## src/rtl/system_bus_responder_pkg.sv

```systemverilog
// Shared bus definitions: operation and snoop-result encodings, responder FSM states.
package system_bus_responder_pkg;

    localparam int unsigned DEFAULT_ADDR_BITS = 32;

    typedef enum logic [1:0] {
        OpRead       = 2'd0,
        OpWrite      = 2'd1,
        OpInvalidate = 2'd2,
        OpRwim       = 2'd3
    } bus_op_t;

    typedef enum logic [1:0] {
        RsltHit   = 2'd0,
        RsltHitm  = 2'd1,
        RsltNohit = 2'd2
    } snp_rslt_t;

    typedef enum logic [2:0] {
        StIdle,
        StSnoop,
        StCollect,
        StMem,
        StResp
    } state_t;

    // Raw peer encoding to result; the unused code 3 behaves as a miss.
    function automatic snp_rslt_t decode_rslt(input logic [1:0] raw);
        case (raw)
            2'd0:    return RsltHit;
            2'd1:    return RsltHitm;
            default: return RsltNohit;
        endcase
    endfunction

endpackage

```

## src/rtl/system_bus_responder_if.sv

```systemverilog
// Request, snoop, memory and response signals between the responder and its environment.
interface system_bus_responder_if #(
    parameter int unsigned ADDR_BITS = system_bus_responder_pkg::DEFAULT_ADDR_BITS,
    parameter int unsigned NUM_PEERS = 3
);
    import system_bus_responder_pkg::*;

    logic                   req_valid;
    logic                   req_ready;
    bus_op_t                req_op;
    logic [ADDR_BITS-1:0]   req_addr;

    logic                   snp_valid;
    bus_op_t                snp_op;
    logic [ADDR_BITS-1:0]   snp_addr;
    logic [NUM_PEERS-1:0]   snp_rslt_valid;
    logic [2*NUM_PEERS-1:0] snp_rslt;

    logic                   mem_req;
    logic                   mem_we;
    logic [ADDR_BITS-1:0]   mem_addr;
    logic                   mem_ack;

    logic                   rsp_valid;
    snp_rslt_t              rsp_snoop;
    logic                   timeout_err;
    logic [15:0]            hitm_count;

    modport slave (
        input  req_valid, req_op, req_addr, snp_rslt_valid, snp_rslt, mem_ack,
        output req_ready, snp_valid, snp_op, snp_addr, mem_req, mem_we, mem_addr,
        output rsp_valid, rsp_snoop, timeout_err, hitm_count
    );

    modport master (
        output req_valid, req_op, req_addr, snp_rslt_valid, snp_rslt, mem_ack,
        input  req_ready, snp_valid, snp_op, snp_addr, mem_req, mem_we, mem_addr,
        input  rsp_valid, rsp_snoop, timeout_err, hitm_count
    );

endinterface

```

## src/rtl/system_bus_responder_merge.sv

```systemverilog
// Priority merge of per-peer snoop results: HITM over HIT over NOHIT.
module snoop_result_merge
    import system_bus_responder_pkg::*;
#(
    parameter int unsigned NUM_PEERS = 3
) (
    input  logic [2*NUM_PEERS-1:0] rslt,
    output snp_rslt_t              agg
);

    // Scan all peers and pick the strongest result seen.
    always_comb begin
        logic any_hit;
        logic any_hitm;
        any_hit  = 1'b0;
        any_hitm = 1'b0;
        for (int k = 0; k < int'(NUM_PEERS); k++) begin
            case (decode_rslt(rslt[2*k +: 2]))
                RsltHit:  any_hit  = 1'b1;
                RsltHitm: any_hitm = 1'b1;
                default:  ;
            endcase
        end
        if (any_hitm) begin
            agg = RsltHitm;
        end else if (any_hit) begin
            agg = RsltHit;
        end else begin
            agg = RsltNohit;
        end
    end

endmodule

```

## src/rtl/system_bus_responder.sv

```systemverilog
// System bus responder: broadcasts a snoop, collects peer results, optionally accesses
// memory, then reports the aggregated snoop result back to the LLC.
module system_bus_responder
    import system_bus_responder_pkg::*;
#(
    parameter int unsigned ADDR_BITS     = DEFAULT_ADDR_BITS,
    parameter int unsigned NUM_PEERS     = 3,
    parameter int unsigned SNOOP_TIMEOUT = 16
) (
    input  logic                  clk,
    input  logic                  rst,
    system_bus_responder_if.slave bus
);

    localparam int unsigned TimerW = (SNOOP_TIMEOUT > 1) ? $clog2(SNOOP_TIMEOUT) : 1;

    state_t                 state_q, state_d;
    bus_op_t                op_q;
    logic [ADDR_BITS-1:0]   addr_q;
    logic [NUM_PEERS-1:0]   mask_q;
    logic [2*NUM_PEERS-1:0] rslt_q;
    logic [TimerW-1:0]      timer_q;
    snp_rslt_t              agg_q;
    logic                   timeout_q;
    logic [15:0]            hitm_q;

    logic [NUM_PEERS-1:0]   new_valid;
    logic [NUM_PEERS-1:0]   mask_all;
    logic [2*NUM_PEERS-1:0] eff_rslt;
    snp_rslt_t              merged;
    logic                   all_in;
    logic                   expired;
    logic                   collect_done;

    // Effective per-peer results: captured value, a first strobe this cycle, or NOHIT if missing.
    always_comb begin
        new_valid = (state_q == StCollect) ? bus.snp_rslt_valid : '0;
        mask_all  = mask_q | new_valid;
        eff_rslt  = '0;
        for (int k = 0; k < int'(NUM_PEERS); k++) begin
            if (mask_q[k]) begin
                eff_rslt[2*k +: 2] = rslt_q[2*k +: 2];
            end else if (new_valid[k]) begin
                eff_rslt[2*k +: 2] = bus.snp_rslt[2*k +: 2];
            end else begin
                eff_rslt[2*k +: 2] = RsltNohit;
            end
        end
        all_in       = &mask_all;
        expired      = (timer_q == TimerW'(SNOOP_TIMEOUT - 1));
        collect_done = (state_q == StCollect) && (all_in || expired);
    end

    snoop_result_merge #(
        .NUM_PEERS (NUM_PEERS)
    ) u_merge (
        .rslt (eff_rslt),
        .agg  (merged)
    );

    // Next-state logic; a HITM owner supplies read data, so memory is skipped then.
    always_comb begin
        state_d = state_q;
        unique case (state_q)
            StIdle:    if (bus.req_valid) state_d = StSnoop;
            StSnoop:   state_d = StCollect;
            StCollect: begin
                if (collect_done) begin
                    if (op_q == OpWrite) begin
                        state_d = StMem;
                    end else if (op_q == OpInvalidate || merged == RsltHitm) begin
                        state_d = StResp;
                    end else begin
                        state_d = StMem;
                    end
                end
            end
            StMem:     if (bus.mem_ack) state_d = StResp;
            StResp:    state_d = StIdle;
            default:   state_d = StIdle;
        endcase
    end

    // State, request latch, snoop capture, timer and statistics.
    always_ff @(posedge clk) begin
        if (rst) begin
            state_q   <= StIdle;
            op_q      <= OpRead;
            addr_q    <= '0;
            mask_q    <= '0;
            rslt_q    <= '0;
            timer_q   <= '0;
            agg_q     <= snp_rslt_t'('0);
            timeout_q <= 1'b0;
            hitm_q    <= '0;
        end else begin
            state_q   <= state_d;
            timeout_q <= 1'b0;
            if (state_q == StIdle && bus.req_valid) begin
                op_q   <= bus.req_op;
                addr_q <= bus.req_addr;
            end
            if (state_q == StSnoop) begin
                mask_q  <= '0;
                timer_q <= '0;
            end
            if (state_q == StCollect) begin
                mask_q <= mask_all;
                rslt_q <= eff_rslt;
                if (collect_done) begin
                    agg_q     <= merged;
                    timeout_q <= !all_in;
                    if (merged == RsltHitm) hitm_q <= hitm_q + 16'd1;
                end else begin
                    timer_q <= timer_q + TimerW'(1);
                end
            end
        end
    end

    // Output decode; every output is zero outside its asserting state.
    always_comb begin
        bus.req_ready   = (state_q == StIdle);
        bus.snp_valid   = (state_q == StSnoop);
        bus.snp_op      = (state_q == StSnoop) ? op_q : bus_op_t'('0);
        bus.snp_addr    = (state_q == StSnoop) ? addr_q : '0;
        bus.mem_req     = (state_q == StMem);
        bus.mem_we      = (state_q == StMem) && (op_q == OpWrite);
        bus.mem_addr    = (state_q == StMem) ? addr_q : '0;
        bus.rsp_valid   = (state_q == StResp);
        bus.rsp_snoop   = (state_q == StResp) ? agg_q : snp_rslt_t'('0);
        bus.timeout_err = timeout_q;
        bus.hitm_count  = hitm_q;
    end

endmodule

```

## src/flat_wrapper.sv

```systemverilog
// flat-port wrapper written by rule: the top's interface ports become plain ports
module system_bus_responder_flat import system_bus_responder_pkg::*;
#(
    parameter int unsigned ADDR_BITS     = DEFAULT_ADDR_BITS,
    parameter int unsigned NUM_PEERS     = 3,
    parameter int unsigned SNOOP_TIMEOUT = 16
)
  (clk, rst, bus_req_valid, bus_req_op, bus_req_addr, bus_snp_rslt_valid, bus_snp_rslt, bus_mem_ack, bus_req_ready, bus_snp_valid, bus_snp_op, bus_snp_addr, bus_mem_req, bus_mem_we, bus_mem_addr, bus_rsp_valid, bus_rsp_snoop, bus_timeout_err, bus_hitm_count);
  system_bus_responder_if #(.ADDR_BITS(ADDR_BITS), .NUM_PEERS(NUM_PEERS)) bus_i ();
  input  logic clk;
  input  logic rst;
  input wire logic [$bits(bus_i.req_valid)-1:0] bus_req_valid;
  input wire logic [$bits(bus_i.req_op)-1:0] bus_req_op;
  input wire logic [$bits(bus_i.req_addr)-1:0] bus_req_addr;
  input wire logic [$bits(bus_i.snp_rslt_valid)-1:0] bus_snp_rslt_valid;
  input wire logic [$bits(bus_i.snp_rslt)-1:0] bus_snp_rslt;
  input wire logic [$bits(bus_i.mem_ack)-1:0] bus_mem_ack;
  output wire logic [$bits(bus_i.req_ready)-1:0] bus_req_ready;
  output wire logic [$bits(bus_i.snp_valid)-1:0] bus_snp_valid;
  output wire logic [$bits(bus_i.snp_op)-1:0] bus_snp_op;
  output wire logic [$bits(bus_i.snp_addr)-1:0] bus_snp_addr;
  output wire logic [$bits(bus_i.mem_req)-1:0] bus_mem_req;
  output wire logic [$bits(bus_i.mem_we)-1:0] bus_mem_we;
  output wire logic [$bits(bus_i.mem_addr)-1:0] bus_mem_addr;
  output wire logic [$bits(bus_i.rsp_valid)-1:0] bus_rsp_valid;
  output wire logic [$bits(bus_i.rsp_snoop)-1:0] bus_rsp_snoop;
  output wire logic [$bits(bus_i.timeout_err)-1:0] bus_timeout_err;
  output wire logic [$bits(bus_i.hitm_count)-1:0] bus_hitm_count;
  assign bus_i.req_valid = bus_req_valid;
  assign bus_i.req_op = bus_req_op;
  assign bus_i.req_addr = bus_req_addr;
  assign bus_i.snp_rslt_valid = bus_snp_rslt_valid;
  assign bus_i.snp_rslt = bus_snp_rslt;
  assign bus_i.mem_ack = bus_mem_ack;
  assign bus_req_ready = bus_i.req_ready;
  assign bus_snp_valid = bus_i.snp_valid;
  assign bus_snp_op = bus_i.snp_op;
  assign bus_snp_addr = bus_i.snp_addr;
  assign bus_mem_req = bus_i.mem_req;
  assign bus_mem_we = bus_i.mem_we;
  assign bus_mem_addr = bus_i.mem_addr;
  assign bus_rsp_valid = bus_i.rsp_valid;
  assign bus_rsp_snoop = bus_i.rsp_snoop;
  assign bus_timeout_err = bus_i.timeout_err;
  assign bus_hitm_count = bus_i.hitm_count;
  system_bus_responder #(.ADDR_BITS(ADDR_BITS), .NUM_PEERS(NUM_PEERS), .SNOOP_TIMEOUT(SNOOP_TIMEOUT)) u_core (.clk(clk), .rst(rst), .bus(bus_i));
endmodule
```

## config.mk

```make
export PLATFORM = asap7
export DESIGN_NAME = system_bus_responder_flat
export DESIGN_NICKNAME = d
export VERILOG_FILES = /design/src/rtl/system_bus_responder_pkg.sv /design/src/rtl/system_bus_responder_if.sv /design/src/rtl/system_bus_responder_merge.sv /design/src/rtl/system_bus_responder.sv /design/src/flat_wrapper.sv
export SDC_FILE = /design/constraint.sdc
export NUM_CORES = 1
export LEC_CHECK = 0
export BUFFER_PORTS_ARGS = -buffer_cell BUFx2_ASAP7_75t_R
export CAP_MARGIN = 10
export CORE_UTILIZATION = 47
export CORNER = BC
export DETAILED_ROUTE_END_ITERATION = 8
export PLACE_DENSITY = 0.77
export SYNTH_ARGS = -nofsm -noshare
export SYNTH_HDL_FRONTEND = slang
export SYNTH_HIERARCHICAL = 1
export SYNTH_MINIMUM_KEEP_SIZE = 0
export SYNTH_SLANG_ARGS = --single-unit
```

## constraint.sdc

```tcl
# times in ps, capacitances in fF
create_clock -name clk -period 240 [get_ports clk]
set_input_delay 24 -clock clk [delete_from_list [all_inputs] [get_ports clk]]
set_output_delay 24 -clock clk [all_outputs]
set_load 1 [all_outputs]
```

## Word-level counts from Yosys, hierarchy flattened

Cells that the tools add are included.

| storage, ports and cells | value |
|---|---|
| register bits | 69 |
| input port bits | 47 |
| output and inout port bits | 90 |
| word-level logic and storage cells | 83 |

| cells by class | value |
|---|---|
| add/subtract/negate cells | 2 |
| eq/ne operators | 17 |
| mux-type cells | 33 |
| bitwise gates (word level) | 3 |
| reduce and logical (&&, ||, !) cells | 19 |

Operators with widths:

| operator | number |
|---|---|
| $mux 32 | 2 |
| $mux 3 | 8 |
| $mux 2 | 10 |
| $add 16x1->16 const B | 1 |
| $eq 2x1->1 const B | 8 |
| $logic_not 2->1 | 6 |
| $mux 4 | 3 |
| $pmux 2 s2 | 3 |
| $pmux 3 s4 | 1 |
| $reduce_and 3->1 | 3 |
| $eq 3x2->1 const B | 2 |
| $mux 1 | 6 |
| $add 4x1->4 const B | 1 |
| $eq 4x4->1 const B | 1 |
| $ne 2x2->1 const B | 2 |
| $eq 3x1->1 const B | 1 |
| $eq 3x3->1 const B | 1 |
| $logic_and 1x1->1 | 3 |
| $logic_not 3->1 | 1 |
| $or 3x3->3 | 1 |
| $reduce_or 3->1 | 1 |
| $eq 2x2->1 const B | 1 |
| $logic_or 1x1->1 | 2 |
| $ne 2x1->1 const B | 1 |
| other kinds (4) | 5 |

## Longest topological paths before layout

| logic depth | value |
|---|---|
| depth after elaboration | 18 |
| mapped depth | 12 |
| mapped depth without buffers | 10 |

## Hierarchy

The synthesis kept the hierarchy.

Modules (own cells, without submodules):

| module | times used | cells an instance | area each (µm²) | sequential area each (µm²) |
|---|---|---|---|---|
| system_bus_responder | 1 | 440 | 54.806 | 20.120 |
| snoop_result_merge | 1 | 5 | 0.394 | 0.000 |

## Least setup slack after synthesis

OpenSTA, ideal clock, no wires.

| path | value |
|---|---|
| path kind | register to register |
| from | register u_core.state_q[0] |
| to | register u_core.hitm_q[10], in the netlist u_core/bus.hitm_count[10] |
| library setup time | 15.1 ps |
| arrival | 249.0 ps |
| data required time | 224.9 ps |
| path slack | -24.2 ps |
| stages on the path, launching flop included | 11 |
| buffers on the path | 1 |
| period minus slack after synthesis | 264.2 ps |
| path through | DFFHQNx1 > AND2x2 > AO31x2 > OA211x2 > INVx1 > INVx1 > AO222x2 > AND5x1 > BUFx2 > AND5x1 > AO21x1 |

| between the ends | value |
|---|---|
| elaborated cells between the ends (all ways) | 37 |
| those cells by class | eq/ne: 8; mux: 18; bitwise: 1; reduce/logical: 10 |

RTL lines:

| what | RTL line | text |
|---|---|---|
| start, declared | system_bus_responder.sv:17 | `state_t state_q, state_d;` |
| start signal, assigned | system_bus_responder.sv:87 | `state_q <= StIdle;` |
| start signal, assigned | system_bus_responder.sv:97 | `state_q <= state_d;` |
| $eq 3x2->1 (*) | system_bus_responder.sv:37 | `new_valid = (state_q == StCollect) ? bus.snp_rslt_valid : '0;` |
| $mux 3 (*) | system_bus_responder.sv:37 |  |
| $mux 2 (*) | system_bus_responder.sv:43 | `end else if (new_valid[k]) begin` |
| $mux 2 (*) | system_bus_responder.sv:41 | `if (mask_q[k]) begin` |
| named net u_core.eff_rslt[1] | system_bus_responder.sv:29 | `logic [2*NUM_PEERS-1:0] eff_rslt;` |
| $eq 2x1->1 or $logic_not 2->1 (tied branches) | system_bus_responder_pkg.sv:29 | `case (raw)` |
| $pmux 2 s2 (*) | system_bus_responder_pkg.sv:29 |  |
| $eq 2x1->1 (*) | system_bus_responder_merge.sv:18 | `case (decode_rslt(rslt[2*k +: 2]))` |
| $mux 1 (*) (3 in a row) | system_bus_responder_merge.sv:18 |  |
| $mux 2 (*) | system_bus_responder_merge.sv:24 | `if (any_hitm) begin` |
| named net u_core.merged[0] | system_bus_responder.sv:30 | `snp_rslt_t merged;` |
| $eq 2x1->1 (*) | system_bus_responder.sv:113 | `if (merged == RsltHitm) hitm_q <= hitm_q + 16'd1;` |
| $reduce_and 3->1 (no line) (*) | - |  |
| end signal, assigned | system_bus_responder.sv:113 |  |
| end, declared | system_bus_responder.sv:25 | `logic [15:0] hitm_q;` |

Mark *: on every way through the listed nets, which the timed path passes. The rest lies on a longest branch.
A chain may end at the register's enable or synchronous reset.

## Final worst setup path

| path | value |
|---|---|
| from | register u_core.state_q[0] |
| to | register u_core.hitm_q[13], in the netlist u_core/bus.hitm_count[13] |

| between the ends | value |
|---|---|
| elaborated cells between the ends (all ways) | 37 |
| those cells by class | eq/ne: 8; mux: 18; bitwise: 1; reduce/logical: 10 |

RTL lines:

| what | RTL line |
|---|---|
| $eq 3x2->1 (*) | system_bus_responder.sv:37 |
| $mux 3 (*) | system_bus_responder.sv:37 |
| $mux 2 (*) | system_bus_responder.sv:43 |
| $mux 2 (*) | system_bus_responder.sv:41 |
| named net u_core.eff_rslt[5] | system_bus_responder.sv:29 |
| $eq 2x1->1 or $logic_not 2->1 (tied branches) | system_bus_responder_pkg.sv:29 |
| $pmux 2 s2 (*) | system_bus_responder_pkg.sv:29 |
| $eq 2x1->1 (*) | system_bus_responder_merge.sv:18 |
| $mux 1 (*) | system_bus_responder_merge.sv:18 |
| $mux 2 (*) | system_bus_responder_merge.sv:24 |
| named net u_core.merged[0] | system_bus_responder.sv:30 |
| $eq 2x1->1 (*) | system_bus_responder.sv:113 |
| $reduce_and 3->1 (no line) (*) | - |

Marked as above.

==> flow_metrics.env <==
export IMPL_ff2ff_setup_slack_ps=-4
export IMPL_holdWs_ps=3.89
export IMPL_seq_area_sq_um=20.1
export IMPL_fin_util_pct=65.1
export IMPL_start_util_pct=48.5
export IMPL_synth_fa_ha_area_share_pct=0.238
export IMPL_layout_nets=682
export IMPL_clock_sinks=69
export IMPL_final_setup_viol_count=8
export IMPL_synth_comb_area_leader="simple AND/OR/NAND/NOR gates"
export IMPL_m3_length_microns=643
export IMPL_cts_tree="built"
export IMPL_drcViolationCount=0
export IMPL_fillCellCount=561
export IMPL_drv_cap=0
export IMPL_final_common_cell="BUFx2"
export IMPL_clkPwrFrac_pct=15.7
export IMPL_root_buffer="BUFx4"
export IMPL_clock_path_buffers=2
export IMPL_slew_headroom_pct=76.3
export IMPL_cp_max_fo=5
export IMPL_combPwrFrac_pct=45.0
export IMPL_drive_above_1_share_pct=51.3
export IMPL_dr_wl_m4_microns=179
export IMPL_final_hold_viol_count=0
export IMPL_ys_types=32
export IMPL_clkTransAtPathRegs_ps=17
export IMPL_final_cell_mix="BUFx2 (170), NOR2x1 (76), DFFHQNx1 (67)"
export IMPL_tightest_slew_ps=75.8
export IMPL_grt_ovfl_total=0
export IMPL_placed_area_sq_um=68.0
export IMPL_power_density_nw_per_um2=25600
export IMPL_critPathKind="flop to flop"
export IMPL_pwr_share_seq_pct=39.3
export IMPL_fin_ws_ps=-4.18
export IMPL_ys_ff_latch=69
export IMPL_die_y_microns=12.8
export IMPL_synth_xor_area_share_pct=0
export IMPL_core_area_sq_um=114
export IMPL_intPower_mw=1.17
export IMPL_min_period_ps=244
export IMPL_syn_inst=445
export IMPL_p_switching_uw=721
export IMPL_outcome="complete, but fails checks"
export IMPL_syn_nets=492
export IMPL_worstPathRequired_ps=279
export IMPL_yosys_area_share_simple_pct=33.8
export IMPL_grt_start_max_net_pins=61
export IMPL_areaGrowthSynthToFinish_pct=34.0
export IMPL_max_freq_mhz=4100
export IMPL_switching_share_pct=38.1
export IMPL_drtPass1Iterations=4
export IMPL_vias=4945
export IMPL_rsz0062_at_grt="true"
export IMPL_chipWidth_microns=12.8
export IMPL_grt_pass1_wl_microns=2170
export IMPL_htree_levels=3
export IMPL_final_area_sq_um=74.0
export IMPL_grt_use_total_pct=10.1
export IMPL_peakVddDrop_v=0.00883
export IMPL_dp_hpwl_microns=969
export IMPL_cts_made_buffers=9
export IMPL_post_drt_wl_per_cell_microns=1.93
export IMPL_multi_input_area_sq_um=31.1
export IMPL_rows=39
export IMPL_finalCritPeriodShare_pct=102
export IMPL_end_kind="flop"
export IMPL_finClkSkew_ps=3.00
export IMPL_die_area_sq_um=165
export IMPL_synth_compound_area_share_pct=20.4
export IMPL_fin_tns_setup_ps=-16.3
export IMPL_post_place_ws_ps=-9.75
export IMPL_avgSynthCellArea_sq_um=0.124
export IMPL_postRouteWirelength_microns=1380
export IMPL_clock_latency_ps=48
export IMPL_drv_slew=0
export IMPL_n_antenna_cell=0
export IMPL_wl_m2_microns=495
export IMPL_drt_iter0_drc=94
export IMPL_power_mw=1.89
export IMPL_p_leak_nw=47.7
export IMPL_cp_data_arrival_time_ps=284
export IMPL_start_kind="flop"
export IMPL_violations="setup timing"
export IMPL_dp_cells=654
export IMPL_yosysWarnings=34
export IMPL_finalNonFillerCells=717
export IMPL_via_per_inst=6.90
export IMPL_grt_pass1_vias=4740
export IMPL_ios=137
export IMPL_synth_area_sq_um=55.2
export IMPL_place_gp_congestion=0.601
export IMPL_port_buffers=136
export IMPL_detail_route_antenna_nets=0
export IMPL_hp_class="input port to flop"
export IMPL_yosysSeqAreaShare_pct=36.5
==> worst paths after layout <==
path                             startpoint                        end  cells past startpoint
setup reg to reg          u_core/state_q[0]  u_core/bus.hitm_count[13]                     10
hold / removal                          rst  u_core/bus.hitm_count[12]                      2
hold reg to reg   u_core/bus.hitm_count[12]  u_core/bus.hitm_count[12]                      1
setup / recovery          u_core/state_q[0]  u_core/bus.hitm_count[13]                     10
==> cell families (layout without fill, tap and decap cells) <==
logic type / after synthesis / after routing
adder cells (fa/ha/maj): 1 / 1
flip-flops: 69 / 69
buffers and inverters: 80 / 271
AND/OR/NAND/NOR: 205 / 208
AO/OA/AOI/OAI: 90 / 90
==> worst max-delay path, stage by stage, from the launching register on <==
cell	delay, ps
DFFHQNx2	49
AND2x2	19
AO31x2	17
OA211x2	27
INVx2	8
INVx1	6
AO222x2	36
NAND2x2	16
OR2x6	20
OR5x1	16
OA211x2	20
==> cell usage after synthesis, drive strengths merged <==
cell type	count	share of area [%]
OA31	3	1.2
AO21	10	1.6
AND3	18	2.9
OAI21	7	1.5
DFFHQN	69	36
AO31	5	2.1
OR4	13	2.4
MAJ	1	0.24
OR5	8	1.7
OR3	10	1.6
OA211	52	11
AO33	1	0.26
AND4	4	0.74
AOI211	1	0.32
NOR2	76	12
AOI21	3	0.63
INV	45	3.7
AND2	5	0.79
AO22	1	0.24
BUF	35	5.5
NAND2	56	8.9
OR2	8	1.3
AND5	7	1.5
AO222	1	0.32
OA33	2	0.53
OA21	4	0.74
==> area by class of cell <==
| type | count | share of cell area [%] |
|---|---|---|
| tap | 78 | 3.07 |
| clock inverter | 5 | 0.571 |
| timing repair buffer | 211 | 22.7 |
| inverter | 45 | 2.86 |
| clock buffer | 10 | 1.56 |
| sequential | 69 | 27.2 |
| multi-input combinational | 299 | 42.0 |
==> sequential cells by signal (all words and copies together), names as in the netlist <==
register / count
u_core/bus.timeout_err: 1
u_core/rslt_q: 6
u_core/timer_q: 4
u_core/state_q: 3
u_core/addr_q: 32
u_core/op_q: 2
u_core/agg_q: 2
u_core/bus.hitm_count: 16
u_core/mask_q: 3
==> per-layer routing <==
layer  share of wire, %  track usage (%)
M6                    0                0
M4                   13             5.27
M5                  4.5             3.71
M3                   47             19.1
M2                   36             21.6
M7                    0                0
==> what timing repair did <==
item / 4_1_cts / 5_1_grt
setup buffers: 6 / 2
gates resized for setup: 10 / 10
setup endpoints to repair: 76 / 63
hold endpoints to repair: 34 / 0
pin swaps: 5 / 3
hold buffers: 34 / 0
cloned: 2 / 4
==> power by group through the flow <==
stage          clock network (mW)  logic [mW]  registers (mW)
2_1_floorplan                   0       0.615           0.745
3_3_place_gp                    0       0.754           0.758
3_5_place_dp                    0       0.760           0.757
4_1_cts                     0.301       0.814           0.742
5_1_grt                     0.314       0.887           0.750
6_report                    0.297       0.853           0.744
(Power assumes the default switching activity.)
